**config.mk**
```make
export PLATFORM = asap7
export DESIGN_NAME = alu
export DESIGN_NICKNAME = d
export VERILOG_FILES = /design/src/rtl/alu.sv
export SDC_FILE = /design/constraint.sdc
export NUM_CORES = 1
export LEC_CHECK = 0
export BUFFER_PORTS_ARGS = -buffer_cell BUFx2_ASAP7_75t_R
export CAP_MARGIN = 20
export CORE_AREA = 1 1 6.7 6.9
export CORNER = WC
export DETAILED_ROUTE_END_ITERATION = 6
export DIE_AREA = 0 0 7.7 7.9
export MAX_ROUTING_LAYER = M5
export PLACE_DENSITY = 0.72
export SYNTH_ARGS = -nofsm -noshare
export SYNTH_HDL_FRONTEND = slang
export SYNTH_SLANG_ARGS = --single-unit
```
**constraint.sdc**
```tcl
# times in ps, capacitances in fF
create_clock -name clk -period 1430 [get_ports clk]
set_input_delay 286 -clock clk [delete_from_list [all_inputs] [get_ports clk]]
set_output_delay 286 -clock clk [all_outputs]
set_load 0.5 [all_outputs]
```
**src/rtl/alu.sv**
```systemverilog
// Registered W-bit ALU following the 74x381 function table.
// Optional zf/ov flag outputs are built when ALU_FLAGS_EN is defined.
module alu #(
  parameter int W = 4
) (
  input  logic         clk,
  input  logic         reset,
  input  logic         s0,
  input  logic         s1,
  input  logic         s2,
  input  logic [W-1:0] a,
  input  logic [W-1:0] b,
  input  logic         ci,
  output logic [W-1:0] z,
  output logic         co
`ifdef ALU_FLAGS_EN
  ,
  output logic         zf,
  output logic         ov
`endif
);

  logic [2:0]   w_op;
  logic [W-1:0] w_x;
  logic [W-1:0] w_y;
  logic         w_arith;
  logic [W:0]   w_sum;
  logic [W-1:0] w_nz;
  logic         w_nco;

  logic [W-1:0] r_z;
  logic         r_co;

  assign w_op = {s2, s1, s0};

  // Pick adder operands: subtraction inverts the subtrahend, ci supplies the +1.
  always_comb begin
    w_x     = a;
    w_y     = b;
    w_arith = 1'b0;
    case (w_op)
      3'b001: begin
        w_x     = b;
        w_y     = ~a;
        w_arith = 1'b1;
      end
      3'b010: begin
        w_y     = ~b;
        w_arith = 1'b1;
      end
      3'b011: w_arith = 1'b1;
      default: ;
    endcase
  end

  assign w_sum = {1'b0, w_x} + {1'b0, w_y} + {{W{1'b0}}, ci};

  // Next result and carry; only the arithmetic ops drive a carry out.
  always_comb begin
    w_nz  = '0;
    w_nco = w_arith ? w_sum[W] : 1'b0;
    case (w_op)
      3'b000: w_nz = '0;
      3'b001: w_nz = w_sum[W-1:0];
      3'b010: w_nz = w_sum[W-1:0];
      3'b011: w_nz = w_sum[W-1:0];
      3'b100: w_nz = a ^ b;
      3'b101: w_nz = a | b;
      3'b110: w_nz = a & b;
      3'b111: w_nz = '1;
      default: w_nz = '0;
    endcase
  end

  // Output registers, cleared asynchronously.
  always_ff @(posedge clk or posedge reset) begin
    if (reset) begin
      r_z  <= '0;
      r_co <= 1'b0;
    end else begin
      r_z  <= w_nz;
      r_co <= w_nco;
    end
  end

  assign z  = r_z;
  assign co = r_co;

`ifdef ALU_FLAGS_EN
  logic w_nov;
  logic r_zf;
  logic r_ov;

  // Signed overflow: like-signed adder operands giving a differently-signed sum.
  assign w_nov = w_arith
               & (w_x[W-1] == w_y[W-1])
               & (w_sum[W-1] != w_x[W-1]);

  // Flag registers share timing and reset with z.
  always_ff @(posedge clk or posedge reset) begin
    if (reset) begin
      r_zf <= 1'b0;
      r_ov <= 1'b0;
    end else begin
      r_zf <= (w_nz == '0);
      r_ov <= w_nov;
    end
  end

  assign zf = r_zf;
  assign ov = r_ov;
`endif

endmodule

```
## Word-level counts from Yosys, hierarchy flattened

Index checks and enable logic that the tools add are counted.

- Memory bits (read-only): 0
- Input bits: 14
- Output and inout bits: 5
- Bits in latches: 0
- Bits in registers: 5
- Memories: 0
- Memory bits (writable): 0

- Mux-type cells: 5
- Shift operators: 0
- Magnitude comparators: 0
- Bitwise logic cells: 5
- $add $sub $neg: 2
- Div/mod/pow operators: 0
- Multiply operators: 0
- Reductions and logical operators: 2
- Equal/unequal tests: 7

Operators by type and width:

| kind | count |
|---|---|
| $pmux 4 s6 | 1 |
| $eq 3x3->1 const B | 4 |
| $not 4->4 | 2 |
| $pmux 4 s2 | 1 |
| $eq 3x2->1 const B | 2 |
| $add 4x4->5 | 1 |
| $add 5x1->5 | 1 |
| $and 4x4->4 | 1 |
| $mux 4 | 1 |
| $or 4x4->4 | 1 |
| $xor 4x4->4 | 1 |
| $eq 3x1->1 const B | 1 |
| $logic_not 3->1 | 1 |
| $reduce_or 3->1 | 1 |
| $mux 1 | 2 |

## Depth between registers and ports, before layout

Gate-level depths: netlist of run 1.

- Word-level depth: 5
- Mapped depth: 15
- Depth with buffers taken out: 14

## Worst setup path before layout of run 1

OpenSTA, ideal clock, no wires.

- Path type: input port to flip-flop
- Start point: input port s1
- End point: register r_z[3], in the netlist z[3]
- Setup time: 35.6 ps
- Cell stages on the path: 15
- Arrival: 943.7 ps
- Setup slack: 450.7 ps
- Cells stage by stage: BUFx6f -> BUFx2 -> OR2x2 -> NAND2x1 -> AO222x2 -> INVx1 -> FAx1 -> AO21x1 -> AO33x2 -> OR3x1 -> AO33x2 -> AOI211x1 -> FAx1 -> INVx1 -> OA222x2

- Cells in the longest elaborated chain, start to end: 5
- Elaborated cells on any way between the ends: 14
- Those cells by class: 2 x add/sub; 7 x eq/ne; 3 x mux; 2 x reduce/logical

Ends and longest elaborated chain:

| element | RTL line | text |
|---|---|---|
| from (decl) | 9 | `input logic s1,` |
| $eq 3x2->1 / $eq 3x1->1 (equally long branches) | 41, 62 |  |
| $pmux 4 s2 / $mux 4 (equally long branches) | 41 | `case (w_op)` |
| $add 4x4->5 | 56 | `assign w_sum = {1'b0, w_x} + {1'b0, w_y} + {{W{1'b0}}, ci};` |
| $add 5x1->5 | 56 |  |
| $pmux 4 s6 * | 62 | `case (w_op)` |
| net w_nz[3] | 28 | `logic [W-1:0] w_nz;` |
| to (signal assigned) | 81 | `r_z <= w_nz;` |
| to (decl) | 31 | `logic [W-1:0] r_z;` |

Mark *: on every way through the listed nets, which the timed path passes. The rest lies on a longest branch.

## Worst setup path after layout of run 1

- Start point: input port s0
- End point: register r_z[3], in the netlist z[3]

- Cells in the longest elaborated chain, start to end: 5
- Elaborated cells on any way between the ends: 14
- Those cells by class: 2 x add/sub; 7 x eq/ne; 3 x mux; 2 x reduce/logical

Ends and longest elaborated chain:

| element | RTL line | text |
|---|---|---|
| from (decl) | 8 | `input logic s0,` |
| $eq 3x2->1 / $eq 3x1->1 (equally long branches) | 41, 62 |  |
| $pmux 4 s2 / $mux 4 (equally long branches) | 41 |  |
| $add 4x4->5 | 56 |  |
| $add 5x1->5 | 56 |  |
| $pmux 4 s6 * | 62 |  |
| net w_nz[3] | 28 |  |

Marks and branches as above.

==> flow_summary.toml, run 1 <==
[synthesis]
synth_cell_types = 29
synth_top_area_share = 0.154
yosys.area.top_type = "DFFASRHQNx1"
synth_area_sq_um = 12.3
synthTopCellsByArea = "DFFASRHQNx1, AO21x1, OA21x2, INVx1, AND3x1"
yosys_register_bits = 5
synthMostInstantiatedCell = "AO21x1"
ys_seq_area_frac = 0.154
synthCells = 114
postSynthAreaPerCell_sq_um = 0.108
synth_commonest_cells = "AO21x1, INVx1, OA21x2"
synthArstFlopShare = 1.00
synth_top_flop_cell = "DFFASRHQNx1"
yosys_warnings = 1

[global_route]
gr-total-overflow = 0
grt_util_all_layers = 0.0738
grt_start_max_net_pins = 22
grt_pass1_vias = 1097
grt_pass1_wl_um = 449

[die]
die_h_um = 7.90
die-width_um = 7.70
core_area_sq_um = 32.1
die-area_sq_um = 60.8
io_pins = 19
start_util = 0.383
rows = 21

[route]
drcViolationCount = 0
routed-via-count = 1099
drt-m2-wl_um = 91
dr.pass1.iters = 3
drt-wirelength-per-cell_um = 1.48
drtIter0Drc = 48
vias_per_cell = 6.24
m3_length_um = 141
routed_wl_um = 261
antenna_left = 0
m4_wirelength_um = 19

[sta]
final.min_clock_period_ps = 1032
setup-violations-final = 0
relSlewSlack = 0.495
timing.fmax_mhz = 969
hold_viol = 0
worst_pin_slew_ps = 161
rsz0062_at_grt = "no"
drv_slew = 0
setup_tns_ps = 0
fin_crit_sh = 0.722

[outcome]
outcome = "finished clean"

[hold_path]
min_path_type = "in2async"

[pwr]
vdd_drop_max_v = 0.000605
clock_power_share = 0.215
sw_frac_of_total = 0.355
p_seq_frac = 0.221
power_density_nw_per_um2 = 1080
leakagePower_nw = 132
p_sw_mw = 0.00563
cell_internal_pwr_mw = 0.0101
power_frac_comb = 0.564

[clocking]
clk_pin_slew_ps = 18
cts_resized = 0
cts.htree.levels = 1
cts_tree = "built"
cts_root_buffer = "BUFx2"
cts_sinks = 5
numCtsBuffers = 3
cts.path.max_buffers = 2
ctsHoldBuffers = 0
postCtsSetupBuffers = 0

[worst_setup_path]
crit_arrival_ps = 1050
crit_path_end_kind = "flop"
path_max_fanout = 21
crit_type = "in2reg"
cp_data_required_time_ps = 1448
cp-start-kind = "input pin"

[final_layout]
fin_nets = 152
n_antenna_cell = 0
final_cells = 176
final_core_util = 0.459
area_delta_synth_final_pct = 19.6
final_area_sq_um = 14.7
post_route_cells_drive_above_1_share = 0.388

[placement]
port_buffers = 18
dp_hpwl_um = 199
dpl.cell_count = 172
gp_congestion = 0.494
post_dp_cell_area_sq_um = 14.4

[job]
cap_violations = 0
sequential cells by signal, summed over array words and instances (netlist names):
name,count
co,1
z,4
power groups by stage:
stage	Combinational, mW	Clock, mW	Sequential, mW
2_1_floorplan	0.00726	0	0.00355
3_3_place_gp	0.00880	0	0.00356
3_5_place_dp	0.00895	0	0.00355
4_1_cts	0.00897	0.00346	0.00350
5_1_grt	0.00944	0.00367	0.00352
6_report	0.00895	0.00341	0.00350
worst paths after layout:
check,start,endpoint,slack [ps],cells after the start
setup / recovery,s0,z[3],398,15
hold / removal,reset,z[1],247,2
max in group asynchronous,reset,co,1164,2
min in group clk,a[2],z[2],275,3
kinds of logic after synthesis:
kind of cell	count (synthesis)	synth area share
AO/OA/AOI/OAI	47	0.421
AND/OR/NAND/NOR	32	0.234
buffers and inverters	24	0.111
flip-flops	5	0.154
adder cells (fa/ha/maj)	3	0.0497
XOR/XNOR	2	0.0260
other	1	0.00355
critical path: stages:
cell and delay, ps:
BUFx2 66, NOR2x1 62, AND2x2 45, AO21x1 32, AO222x2 62, INVx1 23, FAx1 66, AO21x1 48
AO33x2 65, OR3x1 55, AO33x2 68, AOI211x1 31, FAx1 70, INVx1 20, OA222x2 48
metrics by stage:
stage / hold slack [ps] / power, mW / worst slack [ps]
2_1_floorplan: 273 / 0.0108 / 451
3_3_place_gp: 302 / 0.0124 / 360
3_5_place_dp: 305 / 0.0125 / 345
4_1_cts: 247 / 0.0159 / 400
5_1_grt: 245 / 0.0166 / 376
6_report: 247 / 0.0159 / 398
layout by cell type (no fill, tap or decap), drive strengths merged, types with 2 or more instances in the layout:
cell / count
OA211: 4
AO221: 3
TIEHI: 5
AND2: 5
AO32: 2
OR3: 4
NAND2: 5
OA21: 9
INV: 18
AND3: 8
AO33: 2
AO21: 19
XNOR2: 2
AOI21: 2
NOR2: 4
DFFASRHQN: 5
BUF: 22
OR2: 4
FA: 3
layer usage:
| layer | track usage | part of all wire |
|---|---|---|
| M5 | 0.0195 | 0.031 |
| M2 | 0.117 | 0.35 |
| M7 | - | 0 |
| M3 | 0.124 | 0.54 |
| M4 | 0.0130 | 0.073 |
| M6 | - | 0 |
cell type report:
type | instances | area (sq um)
flip-flops and latches | 5 | 1.90
tie cells | 5 | 0.219
repair buffers | 18 | 1.31
clock buffers | 4 | 0.292
inverters | 18 | 0.787
multi-input cells | 84 | 9.01
fillers | 180 | 17.4
well taps | 42 | 1.22
(Power assumes the default switching activity.)
==> run 2, diff against run 1 <==
--- a/config.mk
+++ b/config.mk
@@ -12,7 +12,7 @@
 export DETAILED_ROUTE_END_ITERATION = 6
 export DIE_AREA = 0 0 7.7 7.9
 export MAX_ROUTING_LAYER = M5
-export PLACE_DENSITY = 0.72
+export PLACE_DENSITY = 0.74
 export SYNTH_ARGS = -nofsm -noshare
 export SYNTH_HDL_FRONTEND = slang
 export SYNTH_SLANG_ARGS = --single-unit
==> constraint.sdc (replaced) <==
# times in ps, capacitances in fF
create_clock -name clk -period 900 [get_ports clk]
set_input_delay 180 -clock clk [delete_from_list [all_inputs] [get_ports clk]]
set_output_delay 180 -clock clk [all_outputs]
set_load 0.5 [all_outputs]
==> flow_summary.toml, run 2 (synthesis gave the netlist of run 1 again) <==
[route]
dr.pass1.iters = 2
vias_per_cell = 6.42
drt-wirelength-per-cell_um = 1.44
routed-via-count = 1181
routed_wl_um = 265
drtIter0Drc = 34
drcViolationCount = 0
antenna_left = 0

[job]
cap_violations = 0

[clocking]
postCtsSetupBuffers = 0
cts.htree.levels = 1
cts.path.max_buffers = 2
clk_pin_slew_ps = 17
cts_resized = 0
cts_sinks = 5
cts_root_buffer = "BUFx2"
cts_tree = "built"
numCtsBuffers = 3
ctsHoldBuffers = 0

[sta]
timing.fmax_mhz = 1180
hold_viol = 0
whs_ps = 142
fin_crit_sh = 0.944
relSlewSlack = 0.457
final.min_clock_period_ps = 849
drv_slew = 0
setup-violations-final = 0
setup_slack_ps = 50.8
worst_pin_slew_ps = 174
rsz0062_at_grt = "no"
setup_tns_ps = 0

[global_route]
grt_pass1_vias = 1092
gr-total-overflow = 0
grt_start_max_net_pins = 17
grt_util_all_layers = 0.0729
grt_pass1_wl_um = 448

[worst_setup_path]
cp.depth = 15
critPathLaunch = "s0"
max_stage_delay_ps = 70
path_max_fanout = 7
endpoint = "z[3]"
crit_chain = "BUFx2, NOR2x1, AND2x2, AO21x1, AO222x2, INVx1, FAx1, AO21x1, AO33x2, OR3x1, AO33x2, AOI211x1, FAx1, INVx1, OA222x2"
cp-start-kind = "input pin"
cp_num_buf_inv = 3
cp_data_required_time_ps = 918
crit_family = "compound AO/OA/AOI/OAI gates"
crit_path_end_kind = "flop"
crit_type = "in2reg"
crit_arrival_ps = 867
cpMaxStageDelayCell = "FAx1"

[die]
die-area_sq_um = 60.8
core_area_sq_um = 32.1
rows = 21
die_h_um = 7.90
die-width_um = 7.70
start_util = 0.383
io_pins = 19

[final_layout]
n_antenna_cell = 0
final_common_cell = "BUFx2"
layout_common_cells = "BUFx2, AO21x1, INVx1, OA21x2, AND3x1"
post_route_cells_drive_above_1_share = 0.423
final_area_sq_um = 15.4
final_cells = 184
area_delta_synth_final_pct = 25.0
fin_nets = 160
largest_register_ffs = 4

[placement]
dp_hpwl_um = 218
port_buffers = 18
post_dp_cell_area_sq_um = 15.1
dpl.cell_count = 180
post-place-ws_ps = 0.628
gp_congestion = 0.496

[pwr]
leakagePower_nw = 142
power_density_nw_per_um2 = 1670
vdd_drop_max_v = 0.000970

[hold_path]
min_path_type = "in2async"

[outcome]
outcome = "finished clean"
-- run 2: metrics by stage --
| stage | power (mW) | utilization |
|---|---|---|
| 4_1_cts | 0.0258 | 0.479 |
| 3_3_place_gp | 0.0201 | 0.470 |
| 3_5_place_dp | 0.0204 | 0.470 |
| 5_1_grt | 0.0270 | 0.479 |
| 2_1_floorplan | 0.0171 | - |
| 6_report | 0.0257 | 0.479 |
-- run 2: report_power, final --
part	total [mW]	internal [mW]	switching [mW]
sequential	0.00558	0.00535	0.000222
combinational	0.0148	0.00766	0.00698
clock	0.00534	0.00346	0.00189
total	0.0257	0.0165	0.00909
-- run 2: cell type report --
class	count	area [sq um]
Multi-Input combinational cell	84	9.01
Clock buffer	4	0.292
Timing Repair Buffer	26	1.97
Inverter	18	0.787
Sequential cell	5	1.90
Tap cell	42	1.22
Tie cell	5	0.219
Fill cell	179	16.8
-- run 2: per-layer routing --
layer / wire length (um) / global-route usage / share of wire / vias to the layer above
M7: 0 / - / 0 / -
M6: 0 / - / 0 / 0
M5: 11 / 0.0173 / 0.042 / 0
M4: 26 / 0.0130 / 0.098 / 16
M3: 144 / 0.126 / 0.54 / 72
M2: 84 / 0.112 / 0.32 / 639
M1: - / - / - / 454
-- run 2: worst min-delay path by stage --
stage | start | endpoint | slack, ps
global placement | reset | z[3] | 196
global route | reset | z[1] | 139
finish | reset | z[3] | 142
detailed placement | reset | z[1] | 198
CTS | reset | z[3] | 142
floorplan | reset | co | 167
==> run 3, diff against run 2 <==
--- a/config.mk
+++ b/config.mk
@@ -7,12 +7,12 @@
 export LEC_CHECK = 0
 export BUFFER_PORTS_ARGS = -buffer_cell BUFx2_ASAP7_75t_R
 export CAP_MARGIN = 20
-export CORE_AREA = 1 1 6.7 6.9
+export CORE_AREA = 1 1 7.5 7.7
 export CORNER = WC
 export DETAILED_ROUTE_END_ITERATION = 6
-export DIE_AREA = 0 0 7.7 7.9
+export DIE_AREA = 0 0 8.5 8.7
 export MAX_ROUTING_LAYER = M5
-export PLACE_DENSITY = 0.74
+export PLACE_DENSITY = 0.55
 export SYNTH_ARGS = -nofsm -noshare
 export SYNTH_HDL_FRONTEND = slang
 export SYNTH_SLANG_ARGS = --single-unit
==> flow_summary.toml, run 3 (synthesis gave the netlist of run 1 again) <==
[outcome]
outcome = "finished clean"

[pwr]
vdd_drop_max_v = 0.000216
power_density_nw_per_um2 = 1650
leakagePower_nw = 140
totalPowerFinal_mw = 0.0256

[final_layout]
multi_input_area_sq_um = 9.01
layout_common_cells = "BUFx2, AO21x1, INVx1, OA21x2, AND3x1"
final_common_cell = "BUFx2"
fillCellCount = 217
fin_nets = 160
post_route_cells_drive_above_1_share = 0.423
largest_register_ffs = 4
final_cells = 190
area_delta_synth_final_pct = 25.8
n_antenna_cell = 0
seq_area_sq_um = 1.90

[route]
antenna_left = 0
vias_per_cell = 6.11
drcViolationCount = 0
drt-wirelength-per-cell_um = 1.46
drtIter0Drc = 32
dr.pass1.iters = 2
routed-via-count = 1160
routed_wl_um = 277

[placement]
gp_congestion = 0.513
dpl.cell_count = 186
port_buffers = 18
dp_hpwl_um = 221

[job]
cap_violations = 0

[global_route]
grt_pass1_vias = 1103
grt_start_max_net_pins = 15
gr-total-overflow = 0
grt_pass1_wl_um = 469
grt_util_all_layers = 0.0646

[clocking]
cts_root_buffer = "BUFx2"
cts.path.max_buffers = 2
cts_tree = "built"
ctsHoldBuffers = 0
cts_sinks = 5
cts.htree.levels = 1
clk_pin_slew_ps = 17
numCtsBuffers = 3
postCtsSetupBuffers = 0
cts_resized = 0

[worst_setup_path]
path_max_fanout = 6
cp_num_buf_inv = 3
critPathLaunch = "s2"
crit_chain = "BUFx2, NOR2x1, AND2x2, AO21x1, AO222x2, INVx1, FAx1, AO21x1, AO33x2, OR3x1, AO33x2, AOI211x1, FAx1, INVx1, OA222x2"
cpMaxStageDelayCell = "AO33x2"
crit_path_end_kind = "flop"
cp-start-kind = "input pin"
max_stage_delay_ps = 67
crit_family = "compound AO/OA/AOI/OAI gates"
crit_type = "in2reg"
cp_data_required_time_ps = 918
crit_arrival_ps = 849

[die]
start_util = 0.296
die-area_sq_um = 74.0
die_h_um = 8.70
io_pins = 19
rows = 24
core_area_sq_um = 41.6
die-width_um = 8.50

[sta]
fin_crit_sh = 0.923
hold_viol = 0
rsz0062_at_grt = "no"
worst_pin_slew_ps = 162
drv_slew = 0
final.min_clock_period_ps = 830
timing.fmax_mhz = 1200
relSlewSlack = 0.494
setup-violations-final = 0
setup_tns_ps = 0

[hold_path]
min_path_type = "in2async"
-- run 3: final cells by class --
class                           instances  area share
Tie cell                                5      0.0141
Clock buffer                            4      0.0188
Sequential cell                         5       0.122
Tap cell                               48      0.0903
Timing Repair Buffer                   26       0.122
Inverter                               18      0.0508
Multi-Input combinational cell         84       0.581
-- run 3: metal layers --
| metal | up-vias | global-route usage | wire (um) |
|---|---|---|---|
| M2 | 623 | 0.105 | 99 |
| M6 | 0 | - | 0 |
| M5 | 0 | 0.0185 | 9 |
| M1 | 454 | - | - |
| M7 | - | - | 0 |
| M4 | 12 | 0.0140 | 25 |
| M3 | 71 | 0.102 | 143 |
-- run 3: per-stage QoR --
| step | worst slack [ps] | utilization | instance area, sq um | hold slack, ps |
|---|---|---|---|---|
| floorplan | 26.7 | - | 12.5 | 167 |
| detailed placement | 15.6 | 0.365 | 15.2 | 199 |
| global route | 49.8 | 0.372 | 15.5 | 141 |
| finish | 69.7 | 0.372 | 15.5 | 142 |
| CTS | 71.6 | 0.372 | 15.5 | 142 |
| global placement | 22.4 | 0.365 | 15.2 | 197 |
-- run 3: worst paths after layout --
kind,slack (ps),endpoint,cells past startpoint
max,70,z[3],15
min,142,z[3],2
max in group asynchronous,739,z[0],2
min in group clk,172,z[2],3
-- run 3: power breakdown --
part	internal, mW	total (mW)	switching (mW)	leakage, nW
sequential	0.00535	0.00559	0.000231	12.0
combinational	0.00760	0.0146	0.00687	125
clock	0.00345	0.00538	0.00192	3.77
total	0.0164	0.0256	0.00902	140
